==> config.mk <==
export PLATFORM = asap7
export DESIGN_NAME = hb_target_lite
export DESIGN_NICKNAME = d
export VERILOG_FILES = /design/src/rtl/hb_target_lite.sv
export SDC_FILE = /design/constraint.sdc
export NUM_CORES = 1
export LEC_CHECK = 0
export BUFFER_PORTS_ARGS = -buffer_cell BUFx2_ASAP7_75t_R
export CORE_UTILIZATION = 68
export CORNER = TC
export CTS_CLUSTER_DIAMETER = 30
export DETAILED_ROUTE_END_ITERATION = 10
export PLACE_DENSITY = 0.94
export SYNTH_ARGS = -nofsm -noshare
export SYNTH_HDL_FRONTEND = slang
export SYNTH_SLANG_ARGS = --single-unit
==> constraint.sdc <==
# times in ps, capacitances in fF
create_clock -name wb_clk_i -period 530 [get_ports wb_clk_i]
set_input_delay 106 -clock wb_clk_i [delete_from_list [all_inputs] [get_ports wb_clk_i]]
set_output_delay 106 -clock wb_clk_i [all_outputs]
set_load 1 [all_outputs]
==> src/rtl/hb_target_lite.sv <==
// HyperBus target for loopback and bring-up: an oversampled CK/CS#/RWDS/DQ front end, a word memory and a read-only ID register.
// Optional build macro HB_TARGET_2X_LATENCY_EN: RWDS is driven high during CA and the initial latency is doubled.
module hb_target_lite #(
  parameter int          ADDR_W     = 6,
  parameter int          LAT_CYCLES = 6,
  parameter logic [15:0] ID_VALUE   = 16'h0C81
) (
  input  logic       wb_clk_i,
  input  logic       wb_rst_i,
  input  logic       hb_rstn_i,
  input  logic       hb_csn_i,
  input  logic       hb_clk_i,
  input  logic       hb_rwds_i,
  output logic       hb_rwds_o,
  output logic       hb_rwds_oen,
  input  logic [7:0] hb_dq_i,
  output logic [7:0] hb_dq_o,
  output logic [7:0] hb_dq_oen,
  output logic [2:0] dbg_state
);

  // Bus protocol: when CS# is low, each CK edge (rise or fall) carries one
  // byte on DQ. The master qualifies write bytes with RWDS (high = masked).
  // On reads the target drives DQ and toggles RWDS one cycle after each
  // byte appears, so RWDS changes always mark a stable byte.

`ifdef HB_TARGET_2X_LATENCY_EN
  localparam int   LAT_EDGES = 4 * LAT_CYCLES;
  localparam logic CA_RWDS   = 1'b1;
`else
  localparam int   LAT_EDGES = 2 * LAT_CYCLES;
  localparam logic CA_RWDS   = 1'b0;
`endif

  localparam logic [7:0]        LAT_LAST = 8'(LAT_EDGES - 1);
  localparam logic [ADDR_W-1:0] LOW_MASK = ADDR_W'(15);

  typedef enum logic [2:0] {
    S_IDLE  = 3'd0,
    S_CA    = 3'd1,
    S_LAT   = 3'd2,
    S_WDATA = 3'd3,
    S_RDATA = 3'd4,
    S_REGW  = 3'd5
  } state_t;

  state_t state, state_n;

  logic [1:0] csn_sr, ck_sr, rwds_sr, rstn_sr;
  logic [7:0] dq_sr0, dq_sr1;
  logic       ck_prev;

  logic       csn_s, ck_s, rwds_s, rstn_s, rst_all, ck_edge;
  logic [7:0] dq_s;

  logic [39:0]       ca;
  logic [47:0]       ca_next;
  logic [ADDR_W-1:0] ca_addr;
  logic [7:0]        cnt;
  logic              is_rd, is_reg, is_lin;
  logic [ADDR_W-1:0] addr, addr_plus, addr_inc;
  logic              phase;
  logic [7:0]        hi_byte;
  logic              hi_mask;
  logic [7:0]        dq_q;
  logic              rwds_q, tog_pend;
  logic [15:0]       rd_word;
  logic              wr_en;
  logic              unused_ca;

  logic [15:0] mem [0:(1<<ADDR_W)-1];

  // Two-flop synchronizers; every HyperBus input shares the same depth so
  // DQ/RWDS stay aligned with the CK edge that qualifies them.
  always_ff @(posedge wb_clk_i) begin
    if (wb_rst_i) begin
      csn_sr  <= 2'b11;
      ck_sr   <= 2'b00;
      rwds_sr <= 2'b00;
      rstn_sr <= 2'b00;
      dq_sr0  <= 8'h00;
      dq_sr1  <= 8'h00;
      ck_prev <= 1'b0;
    end else begin
      csn_sr  <= {csn_sr[0], hb_csn_i};
      ck_sr   <= {ck_sr[0], hb_clk_i};
      rwds_sr <= {rwds_sr[0], hb_rwds_i};
      rstn_sr <= {rstn_sr[0], hb_rstn_i};
      dq_sr0  <= hb_dq_i;
      dq_sr1  <= dq_sr0;
      ck_prev <= ck_sr[1];
    end
  end

  assign csn_s   = csn_sr[1];
  assign ck_s    = ck_sr[1];
  assign rwds_s  = rwds_sr[1];
  assign rstn_s  = rstn_sr[1];
  assign dq_s    = dq_sr1;
  assign rst_all = wb_rst_i | ~rstn_s;
  assign ck_edge = ck_s ^ ck_prev;

  assign ca_next   = {ca, dq_s};
  assign ca_addr   = {ca_next[ADDR_W+12:16], ca_next[2:0]};
  assign unused_ca = ^{ca_next[44:ADDR_W+13], ca_next[15:3]};

  assign addr_plus = addr + ADDR_W'(1);
  assign addr_inc  = is_lin ? addr_plus : ((addr & ~LOW_MASK) | (addr_plus & LOW_MASK));
  assign rd_word   = is_reg ? ID_VALUE : mem[addr];

  always_ff @(posedge wb_clk_i) begin
    if (rst_all) state <= S_IDLE;
    else         state <= state_n;
  end

  always_comb begin
    state_n = state;
    if (csn_s) begin
      state_n = S_IDLE;
    end else begin
      case (state)
        S_IDLE: state_n = S_CA;
        S_CA: begin
          if (ck_edge && cnt == 8'd5)
            state_n = (!ca_next[47] && ca_next[46]) ? S_REGW : S_LAT;
        end
        S_LAT: begin
          if (ck_edge && cnt == LAT_LAST)
            state_n = is_rd ? S_RDATA : S_WDATA;
        end
        S_WDATA, S_RDATA, S_REGW: state_n = state;
        default: state_n = S_IDLE;
      endcase
    end
  end

  always_ff @(posedge wb_clk_i) begin
    if (rst_all) begin
      ca       <= '0;
      cnt      <= 8'd0;
      is_rd    <= 1'b0;
      is_reg   <= 1'b0;
      is_lin   <= 1'b0;
      addr     <= '0;
      phase    <= 1'b0;
      hi_byte  <= 8'h00;
      hi_mask  <= 1'b0;
      dq_q     <= 8'h00;
      rwds_q   <= 1'b0;
      tog_pend <= 1'b0;
    end else begin
      tog_pend <= 1'b0;
      // RWDS trails the byte by one cycle so it marks data already stable.
      if (tog_pend) rwds_q <= ~rwds_q;
      case (state)
        S_IDLE: begin
          cnt    <= 8'd0;
          phase  <= 1'b0;
          rwds_q <= 1'b0;
          dq_q   <= 8'h00;
        end
        S_CA: begin
          if (ck_edge) begin
            ca  <= ca_next[39:0];
            cnt <= cnt + 8'd1;
            if (cnt == 8'd5) begin
              is_rd  <= ca_next[47];
              is_reg <= ca_next[46];
              is_lin <= ca_next[45];
              addr   <= ca_addr;
              cnt    <= 8'd0;
            end
          end
        end
        S_LAT: begin
          if (ck_edge) cnt <= (cnt == LAT_LAST) ? 8'd0 : cnt + 8'd1;
        end
        S_WDATA: begin
          if (ck_edge && !csn_s) begin
            if (!phase) begin
              hi_byte <= dq_s;
              hi_mask <= rwds_s;
            end else begin
              addr <= addr_inc;
            end
            phase <= ~phase;
          end
        end
        S_RDATA: begin
          if (ck_edge && !csn_s) begin
            dq_q     <= phase ? rd_word[7:0] : rd_word[15:8];
            tog_pend <= 1'b1;
            phase    <= ~phase;
            if (phase) addr <= addr_inc;
          end
        end
        S_REGW: begin
          // Two data edges are swallowed, then the block simply holds.
          if (ck_edge && cnt != 8'd2) cnt <= cnt + 8'd1;
        end
        default: cnt <= 8'd0;
      endcase
    end
  end

  // A word commits only on its second byte, so an aborted half word is lost.
  assign wr_en = (state == S_WDATA) && ck_edge && phase && !csn_s && !rst_all;

  always_ff @(posedge wb_clk_i) begin
    if (wr_en) begin
      if (!hi_mask) mem[addr][15:8] <= hi_byte;
      if (!rwds_s)  mem[addr][7:0]  <= dq_s;
    end
  end

  always_comb begin
    hb_dq_oen   = (state == S_RDATA) ? 8'h00 : 8'hFF;
    hb_rwds_oen = !((state == S_CA) || (state == S_RDATA));
    hb_rwds_o   = 1'b0;
    if (state == S_CA)         hb_rwds_o = CA_RWDS;
    else if (state == S_RDATA) hb_rwds_o = rwds_q;
  end

  assign hb_dq_o   = dq_q;
  assign dbg_state = state;

endmodule

==> impl_metrics.toml, run 1 <==
[floorplanning]
dieArea_um2 = 1270
coreArea_um2 = 1120
rows = 124
start_util_pct = 68.4
fp.dieH_um = 35.6
die_w_um = 35.6
io_pins = 35

[placement]
io_buffers = 34
gp_congestion = 0.615
dp_hpwl_mm = 11.0

[finish]
multiInputGateArea_um2 = 391
area_growth_pct = 1.51
top_register = "mem"
fill_cells = 4955
drive_gt1_share_pct = 37.2
regArea_um2 = 326
n_antenna_cell = 0
nNetsFinal = 5654
reg_top3 = "mem x1024, ca x21"
largest_reg_flops = 1024

[worst_setup_path]
cp.arrival_ps = 616
startpoint_type = "register"
critPathMaxFanout = 108
path_class = "register to register"
end_kind = "register"
ff2ff_setup_slack_ps = 13
rr_worst_depth = 9
r2r-end = "hb_dq_o[3]$_SDFFE_PP0P_"
crit_required_ps = 629

[yosys]
ys_seq_area_share_pct = 42.3
postSynthAreaPerCell_um2 = 0.129
ys_warn_count = 1
syn-cell-area_um2 = 769
synth_cells = 5944
synth-seq-cells = 1116
synth_cell_types = 31
syn-num-nets = 5958

[clocking]
hold_buffers = 0
clkSlewWorstSetupHoldPaths_ps = 20
clock-root-buffer = "BUFx8"
cts_buffers = 55
clock_latency_ps = 116
cts_tree = "done"
cts_htree_levels = 2
cts_setup_buffers = 0
ctsResizeCount = 0
cts_sinks = 1116
clock_path_buffers = 3

[global_route]
grt_pass1_wl_mm = 26.1
grt_max_degree = 109
use_m2_pct = 37.0
busiest_layer = "M2"
grt_util_m3_pct = 33.7
grt_use_total_pct = 16.0
grt.overflow.total = 0
first_global_vias = 46821
grtUsagem4_pct = 3.66

[timing]
tightest_slew_ps = 269
finClkSkew_ps = 14.4
max_freq_mhz = 1940
fin_crit_sh_pct = 97.5
relSlewSlack_pct = 15.9
post-route-min-period_ps = 517
grt_setup_unrepaired = "no"
setup_tns_ps = 0
final_hold_viol_count = 0
slew_viol_final = 0
setup_viol_count_final = 0

[hold_path]
min_to = "dq_sr0[7]$_SDFF_PP0_"
min_path_cells = 2
holdCritPathClass = "input pin to register"
hp-start = "hb_dq_i[7]"

[drt]
totalWireLength_mm = 17.4
wl_m3_mm = 8.62
detail-route-antenna-nets = 0
firstDrtPassIters = 6
drt_iter0_drc = 1557
route.m4.wl_mm = 2.82
dr_total_vias = 53031
wl_per_cell_um = 2.90
via_per_inst = 8.84
wl_m2_mm = 5.38
drc = 0

[power_and_ir_drop]
power_mw = 4.33
powerDensity_nw_per_um2 = 5550
ir_drop_mv = 3.62
power_leakage_nw = 893

[run]
drv_cap = 0

[run_status]
status = "complete, no violations"
[worst max-delay path, cell delays in order (launching register included)]
cell and delay, ps:
DFFHQNx3 94, BUFx10 43, OR2x2 53, OA211x2 28
AOI211x1 14, OR4x1 42, OA211x2 39, OA21x2 28
OR4x1 42, AO32x1 36
[metrics by stage]
stage / util [%] / setup WS [ps] / instance area (um2) / hold WS, ps / std cells
CTS: 69.4 / 38.0 / 780 / 4.59 / 5998
global placement: 67.2 / 74.1 / 755 / 43.5 / 5894
finish: 69.4 / 13.2 / 780 / 9.22 / 5998
global route: 69.4 / 26.2 / 780 / 3.95 / 5998
detailed placement: 67.2 / 71.3 / 755 / 44.5 / 5894
floorplan: - / 122 / 769 / 45.7 / 5944
[kinds of logic (layout without fill, tap and decap cells)]
kind of cell / after synthesis / in the layout / share of synthesized area (%)
AO/OA/AOI/OAI: 1917 / 1917 / 26.9
XOR/XNOR: 2 / 2 / 0.0417
adder cells (fa/ha/maj): 1 / 1 / 0.0171
buffers and inverters: 829 / 572 / 6.81
flip-flops: 1116 / 1116 / 42.3
AND/OR/NAND/NOR: 2079 / 2079 / 23.9
[layout make-up]
cell class,count,share of cell area (%)
clock buffer,88,2.99
clock inverter,16,0.209
inverter,317,1.83
multi-input combinational,3999,50.1
sequential,1116,41.7
tap,311,1.16
timing repair buffer,151,1.98
[cells in the mapped netlist]
cell      number  area share, %
OR5x1          3          0.046
BUFx3         39           0.44
OA21x2       987             13
BUFx2        466            4.4
OR4x1         61           0.81
AO21x1       270            3.1
INVx1        314            1.8
DFFHQNx1    1116             42
AND5x1         2          0.030
AO32x1        11           0.17
BUFx6f         7           0.13
AND2x4         6           0.11
OAI21x1       18           0.27
XOR2x2         2          0.042
AOI211x1      65            1.5
NAND2x1     1324             15
AOI21x1       99            1.5
INVx2          3          0.023
NOR2x1        27           0.31
AO22x1         9           0.15
OA211x2      405            6.1
NOR3x1         2          0.042
OR2x2        114            1.3
OA22x2         1          0.019
AO221x1       24           0.46
OR3x1         59           0.67
AND3x1       145            1.7
AND4x1        16           0.21
OAI22x1       28           0.53
MAJx2          1          0.017
AND2x2       320            3.6
[metal layers]
metal | vias up | part of all wire, %
M1 | 19311 | -
M3 | 4748 | 49
M5 | 41 | 3.1
M4 | 473 | 16
M6 | 5 | 0.27
M2 | 28453 | 31
M7 | - | 0.023
[how the worst max path moves through the flow]
stage	end	cells past startpoint	from
floorplan	mem[46][5]$_DFFE_PP_	11	wb_rst_i
global placement	hb_dq_o[7]$_SDFFE_PP0P_	10	register
detailed placement	hb_dq_o[7]$_SDFFE_PP0P_	10	register
CTS	hb_rwds_oen	4	dbg_state[2]$_SDFFE_PP0P_
global route	hb_rwds_oen	4	dbg_state[2]$_SDFFE_PP0P_
finish	hb_dq_o[3]$_SDFFE_PP0P_	9	register
[placed cells by master, fill, tap and decap left out, types with 6 or more instances in the layout]
cell and count:
AND2x2 320, AND2x4 6, AND3x1 145, AND4x1 16, AO21x1 270, AO221x1 24, AO22x1 9, AO32x1 11
AOI211x1 65, AOI21x1 99, BUFx10 21, BUFx16f 51, BUFx2 39, BUFx3 80, BUFx4f 11, BUFx6f 27
DFFHQNx1 1109, INVx1 301, INVx2 13, INVx3 11, NAND2x1 1324, NOR2x1 27, OA211x2 405, OA21x2 987
OAI21x1 18, OAI22x1 28, OR2x2 114, OR3x1 59, OR4x1 61
[report_power, final]
| group | total (mW) | switching (mW) | leakage (nW) | internal, mW |
|---|---|---|---|---|
| Clock | 1.82 | 0.880 | 37.8 | 0.937 |
| Sequential | 2.49 | 0.00394 | 239 | 2.48 |
| Combinational | 0.0278 | 0.0213 | 616 | 0.00589 |
| Total | 4.33 | 0.905 | 893 | 3.42 |
No activity file was read; power rests on OpenSTA's default activity.
==> run 2, diff against run 1 <==
Settings changed: CORE_ASPECT_RATIO set to 1.2.
==> run 2 against run 1 <==
  * Clock skew up 0.37 ps
  * Non-clock buffer count down 26
  * Sequential cell count unchanged
  * Critical path depth decreased by 1
  * Global-route usage shrank 0.57 points
  * Final area decreased by 0.44%
  * Routed wire length shrank 2.9%
  * Count of clock-buffer cells in the layout fell by 5
  * Setup slack improved by 0.91 ps
  * Critical path type unchanged
==> impl_metrics.toml, run 2 (synthesis results as in run 1) <==
[run_status]
status = "complete, no violations"

[power_and_ir_drop]
p_comb_share_pct = 0.7
clkPwrFrac_pct = 41.0
p_int_mw = 3.36
power_leakage_nw = 882
pwr-share-seq_pct = 58.4
ir_drop_mv = 3.34
power.net_switching_uw = 900
powerDensity_nw_per_um2 = 5480
swShare_pct = 21.1

[floorplanning]
dieArea_um2 = 1270
io_pins = 35
die_w_um = 32.7
start_util_pct = 68.4
fp.dieH_um = 38.8
coreArea_um2 = 1120
rows = 136

[timing]
max_freq_mhz = 1940
whs_ps = 9.44
finClkSkew_ps = 14.8
grt_setup_unrepaired = "no"
setup_tns_ps = 0
post-route-min-period_ps = 516
tightest_slew_ps = 300
setup_viol_count_final = 0
slew_viol_final = 0
relSlewSlack_pct = 6.34
final_hold_viol_count = 0
fin_crit_sh_pct = 97.3

[worst_setup_path]
cp_slowest_cell = "DFFHQNx3"
crit_required_ps = 637
max_stage_delay_ps = 98
path_cells = "BUFx10, OA211x2, OA21x2, OR3x1, OA211x2, OR3x1, AO32x1, AO21x1"
end_kind = "register"
cp.arrival_ps = 623
startpoint_type = "register"
path_class = "register to register"
critPathMaxFanout = 117

[placement]
dp_hpwl_mm = 10.5
gp_congestion = 0.592
io_buffers = 34

[clocking]
ctsResizeCount = 0
clock_latency_ps = 114
cts_setup_buffers = 0
clkSlewWorstSetupHoldPaths_ps = 21
clock-root-buffer = "BUFx8"
cts_buffers = 53
cts_htree_levels = 2
cts_tree = "done"
clock_path_buffers = 3
hold_buffers = 0
cts_sinks = 1116

[drt]
dr_total_vias = 52704
drc = 0
totalWireLength_mm = 16.9
drt_iter0_drc = 1496
firstDrtPassIters = 5
via_per_inst = 8.79
wl_per_cell_um = 2.82
detail-route-antenna-nets = 0

[finish]
utilization_pct = 69.1
area_growth_pct = 1.06
layout_common_cells = "1324 x NAND2x1, 1109 x DFFHQNx1, 987 x OA21x2"
regArea_um2 = 326
reg_top3 = "mem x1024, ca x21"
n_antenna_cell = 0
nNetsFinal = 5626
drive_gt1_share_pct = 36.8
top_register = "mem"
multiInputGateArea_um2 = 391
largest_reg_flops = 1024
fill_cells = 5061
final_common_cell = "NAND2x1"

[global_route]
grt_max_degree = 184
grt_use_total_pct = 15.4
grt.overflow.total = 0
grt_pass1_wl_mm = 25.4
first_global_vias = 46846

[run]
drv_cap = 0

[hold_path]
holdCritPathClass = "input pin to register"
## run 2: changes by cell type in the layout (fill, tap and decap cells not counted), moves of 2 or more
cell	change
BUFx16f	-3
INVx3	-3
BUFx10	-6
BUFx3	-18
BUFx24	-2
## run 2: metal layers
layer	share of wire [%]	wire length, um	vias to the layer above	global-route usage (%)
M7	0.035	6	-	0.0476
M6	0.11	18	3	0.0194
M5	2.8	476	11	2.88
M4	15	2490	388	3.07
M3	51	8690	4424	33.6
M2	31	5230	28626	35.0
M1	-	-	19252	-
## run 2: cell type report
cell class	count	share of cell area [%]
tap	341	1.28
clock inverter	16	0.289
timing repair buffer	125	1.58
inverter	317	1.84
sequential	1116	41.9
multi-input combinational	3999	50.3
clock buffer	83	2.78
## run 2: critical path, delay by kind of cell (launching register included)
family                 cells  cell delay [ps]
AOI/OAI and AO/OA          5              203
DFF                        1               98
and+or+nand+nor            2               72
buffers and inverters      1               48
## run 2: stage by stage
stage	worst slack, ps	cells	power, mW	instance area [um2]
2_1_floorplan	122	5944	2.60	769
3_3_place_gp	66.8	5898	2.61	753
3_5_place_dp	64.8	5898	2.61	753
4_1_cts	24.5	5997	4.25	777
5_1_grt	11.4	5997	4.30	777
6_report	14.1	5997	4.26	777
## run 2: power by group through the flow
stage          Clock (mW)  Combinational [mW]  Sequential (mW)
6_report             1.74              0.0284             2.48
5_1_grt              1.79              0.0294             2.48
4_1_cts              1.73              0.0283             2.49
3_5_place_dp            0              0.0282             2.58
3_3_place_gp            0              0.0280             2.58
2_1_floorplan           0              0.0238             2.58
## run 2: worst paths after layout
kind	startpoint	endpoint	slack, ps	depth (start not counted)
worst max-delay path	register	hb_dq_o[6]$_SDFFE_PP0P_	14	8
worst min register to register	csn_sr[0]$_SDFF_PP1_	csn_sr[1]$_SDFF_PP1_	43	1
worst max register to register	register	hb_dq_o[6]$_SDFFE_PP0P_	14	8
worst min-delay path	hb_dq_i[0]	dq_sr0[0]$_SDFF_PP0_	9	2
==> run 3, diff against run 2 <==
Settings changed: ABC_AREA set to 1, RECOVER_POWER set to 100.
==> run 3 against run 2 <==
  * The run now ends with slew limit unresolved
  * Clock power decreased by 3%
  * Maximum frequency increased by 0.65%
  * Register-to-register slack improved by 3 ps
  * Synthesized cell count increased by 4.9%
  * Worst hold slack better by 4.9 ps
  * Die area rose by 6.0%
  * Final area rose by 6.2%
  * Utilization barely moved
==> impl_metrics.toml, run 3 <==
[run_status]
status = "finished with violations"
violations = "slew limit"

[timing]
post-route-min-period_ps = 513
relSlewSlack_pct = -3.54
setup_viol_count_final = 0
setup_ws_ps = 17.5
slew_viol_final = 26
setup_tns_ps = 0
tightest_slew_ps = 331
grt_setup_unrepaired = "no"
final_hold_viol_count = 0
fin_crit_sh_pct = 96.7
finClkSkew_ps = 14.1
max_freq_mhz = 1950

[worst_setup_path]
rr_worst_depth = 11
crit_required_ps = 616
critPathMaxFanout = 114
cp.arrival_ps = 599
path_class = "register to register"
startpoint_type = "register"
end_kind = "register"

[yosys]
synth.top_cell.area_share_pct = 39.8
yosys_most_used_dff = "DFFHQNx1"
synth_cells = 6236
synth_cell_types = 40
ys_seq_area_share_pct = 39.8
synth-seq-cells = 1116
synth_fa_ha_area_share_pct = 0
yosysMostFrequentCell = "NOR2x1"
syn-num-nets = 6250
synth_xor_area_share_pct = 0.0410
yosys.area_share.simple_pct = 24.5
synth_area_leaders = "DFFHQNx1 40%, NOR2x1 14%, AO21x2 12%, OAI21x1 6.2%, AOI21x1 5.0%"
ys_warn_count = 1
yosys-top-cells-count = "1355 x NOR2x1, 1116 x DFFHQNx1, 962 x AO21x2, 435 x OAI21x1, 348 x AOI21x1"
synth_compound_area_share_pct = 29.9
synth_comb_area_leader = "compound AO/OA/AOI/OAI gates"
postSynthAreaPerCell_um2 = 0.131
synth_top_area_cell = "DFFHQNx1"
syn-cell-area_um2 = 818
synthArstFlopShare_pct = 0

[global_route]
grt_max_degree = 118
grt_use_total_pct = 15.6
grt_pass1_wl_mm = 27.3
first_global_vias = 49183
grt.overflow.total = 0

[finish]
reg_top3 = "mem x1024, ca x21"
nNetsFinal = 6053
top_register = "mem"
area_growth_pct = 0.820
utilization_pct = 69.1
n_antenna_cell = 0
largest_reg_flops = 1024
final_common_cell = "NOR2x1"
final_cell_count_no_fill = 6429
drive_gt1_share_pct = 28.7
layout_common_cells = "1473 x NOR2x1, 1111 x DFFHQNx1, 961 x AO21x2"

[placement]
dp_cells = 6335
dp_hpwl_mm = 11.7
io_buffers = 34
place_ws_ps = 81.1
gp_congestion = 0.661

[power_and_ir_drop]
power_leakage_nw = 685
powerDensity_nw_per_um2 = 5630
power.net_switching_mw = 1.09
pwr-share-seq_pct = 56.0
p_comb_share_pct = 7.6
p_int_mw = 3.56
ir_drop_mv = 4.13
swShare_pct = 23.5
clkPwrFrac_pct = 36.4

[clocking]
cts_setup_buffers = 0
clock-root-buffer = "BUFx8"
cts_sinks = 1116
clkSlewWorstSetupHoldPaths_ps = 22
ctsResizeCount = 0
clock_latency_ps = 111
clock_path_buffers = 3
cts_buffers = 53
hold_buffers = 0
cts_tree = "done"
cts_htree_levels = 2

[drt]
wl_m2_mm = 5.73
firstDrtPassIters = 5
drc = 0
wl_m3_mm = 9.24
via_per_inst = 8.49
drt_iter0_drc = 1378
wl_per_cell_um = 2.81
route.m4.wl_mm = 2.60
dr_total_vias = 54589
totalWireLength_mm = 18.1
detail-route-antenna-nets = 0

[hold_path]
min_path_cells = 2
holdCritPathClass = "input pin to register"

[floorplanning]
start_util_pct = 68.5
coreArea_um2 = 1190
die_w_um = 33.7
fp.dieH_um = 40.0
rows = 140
dieArea_um2 = 1350
io_pins = 35

[run]
drv_cap = 0
-- run 3: cell count changes after synthesis, moves of 242 or more --
cell,delta
AND2x2,-284
AO21x2,+962
AOI21x1,+249
NAND2x1,-1038
NOR2x1,+1328
NOR2x2,+242
OA211x2,-393
OA21x2,-773
OAI21x1,+417
-- run 3: kinds of logic after synthesis --
logic type	count (synthesis)
XOR/XNOR	2
buffers and inverters	683
AO/OA/AOI/OAI	2317
AND/OR/NAND/NOR	2118
flip-flops	1116
-- run 3: cell type report --
cell class | instances | area [um2]
multi-input combinational | 4437 | 438
timing repair buffer | 140 | 14.6
inverter | 291 | 13.6
sequential | 1116 | 326
tap | 351 | 10.2
clock inverter | 9 | 1.02
fill | 5554 | 369
clock buffer | 85 | 21.3
-- run 3: through the flow --
stage,hold WS [ps],total power [mW],area [um2]
floorplan,45.7,2.99,818
global placement,48.5,3.02,810
detailed placement,47.6,3.03,810
CTS,7.09,4.64,833
global route,6.53,4.72,825
finish,14.3,4.65,825
-- run 3: per-layer routing --
| layer | global-route usage (%) | part of all wire [%] | vias up |
|---|---|---|---|
| M1 | - | - | 20103 |
| M2 | 35.4 | 32 | 29748 |
| M3 | 33.6 | 51 | 4324 |
| M4 | 3.84 | 14 | 380 |
| M5 | 2.68 | 2.5 | 24 |
| M6 | 0 | 0.11 | 10 |
| M7 | 0.176 | 0.15 | - |
-- run 3: critical path, cell delays in order (launching register included) --
cell and delay (ps):
DFFHQNx3 84, INVx11 35, BUFx3 80, AO21x1 29, AO21x1 25, AOI21x1 15
OAI21x1 22, NAND2x1 25, AOI21x1 20, OAI21x1 24, NAND2x1 13, AOI21x1 13
-- run 3: power groups by stage --
stage                     clock (mW)  sequential, mW  combinational [mW]
after floorplan                    0            2.67               0.323
after global placement             0            2.68               0.343
after detailed placement           0            2.68               0.350
after CTS                       1.68            2.61               0.352
after global routing            1.74            2.60               0.368
final                           1.69            2.60               0.354
-- run 3: worst paths after layout --
path                             start                      end  slack (ps)
setup / recovery              register  hb_dq_o[7]$_SDFFE_PP0P_          17
hold / removal              hb_dq_i[6]     dq_sr0[6]$_SDFF_PP0_          14
setup reg to reg              register  hb_dq_o[7]$_SDFFE_PP0P_          17
hold reg to reg   dq_sr0[3]$_SDFF_PP0_       dq_s[3]$_SDFF_PP0_          45
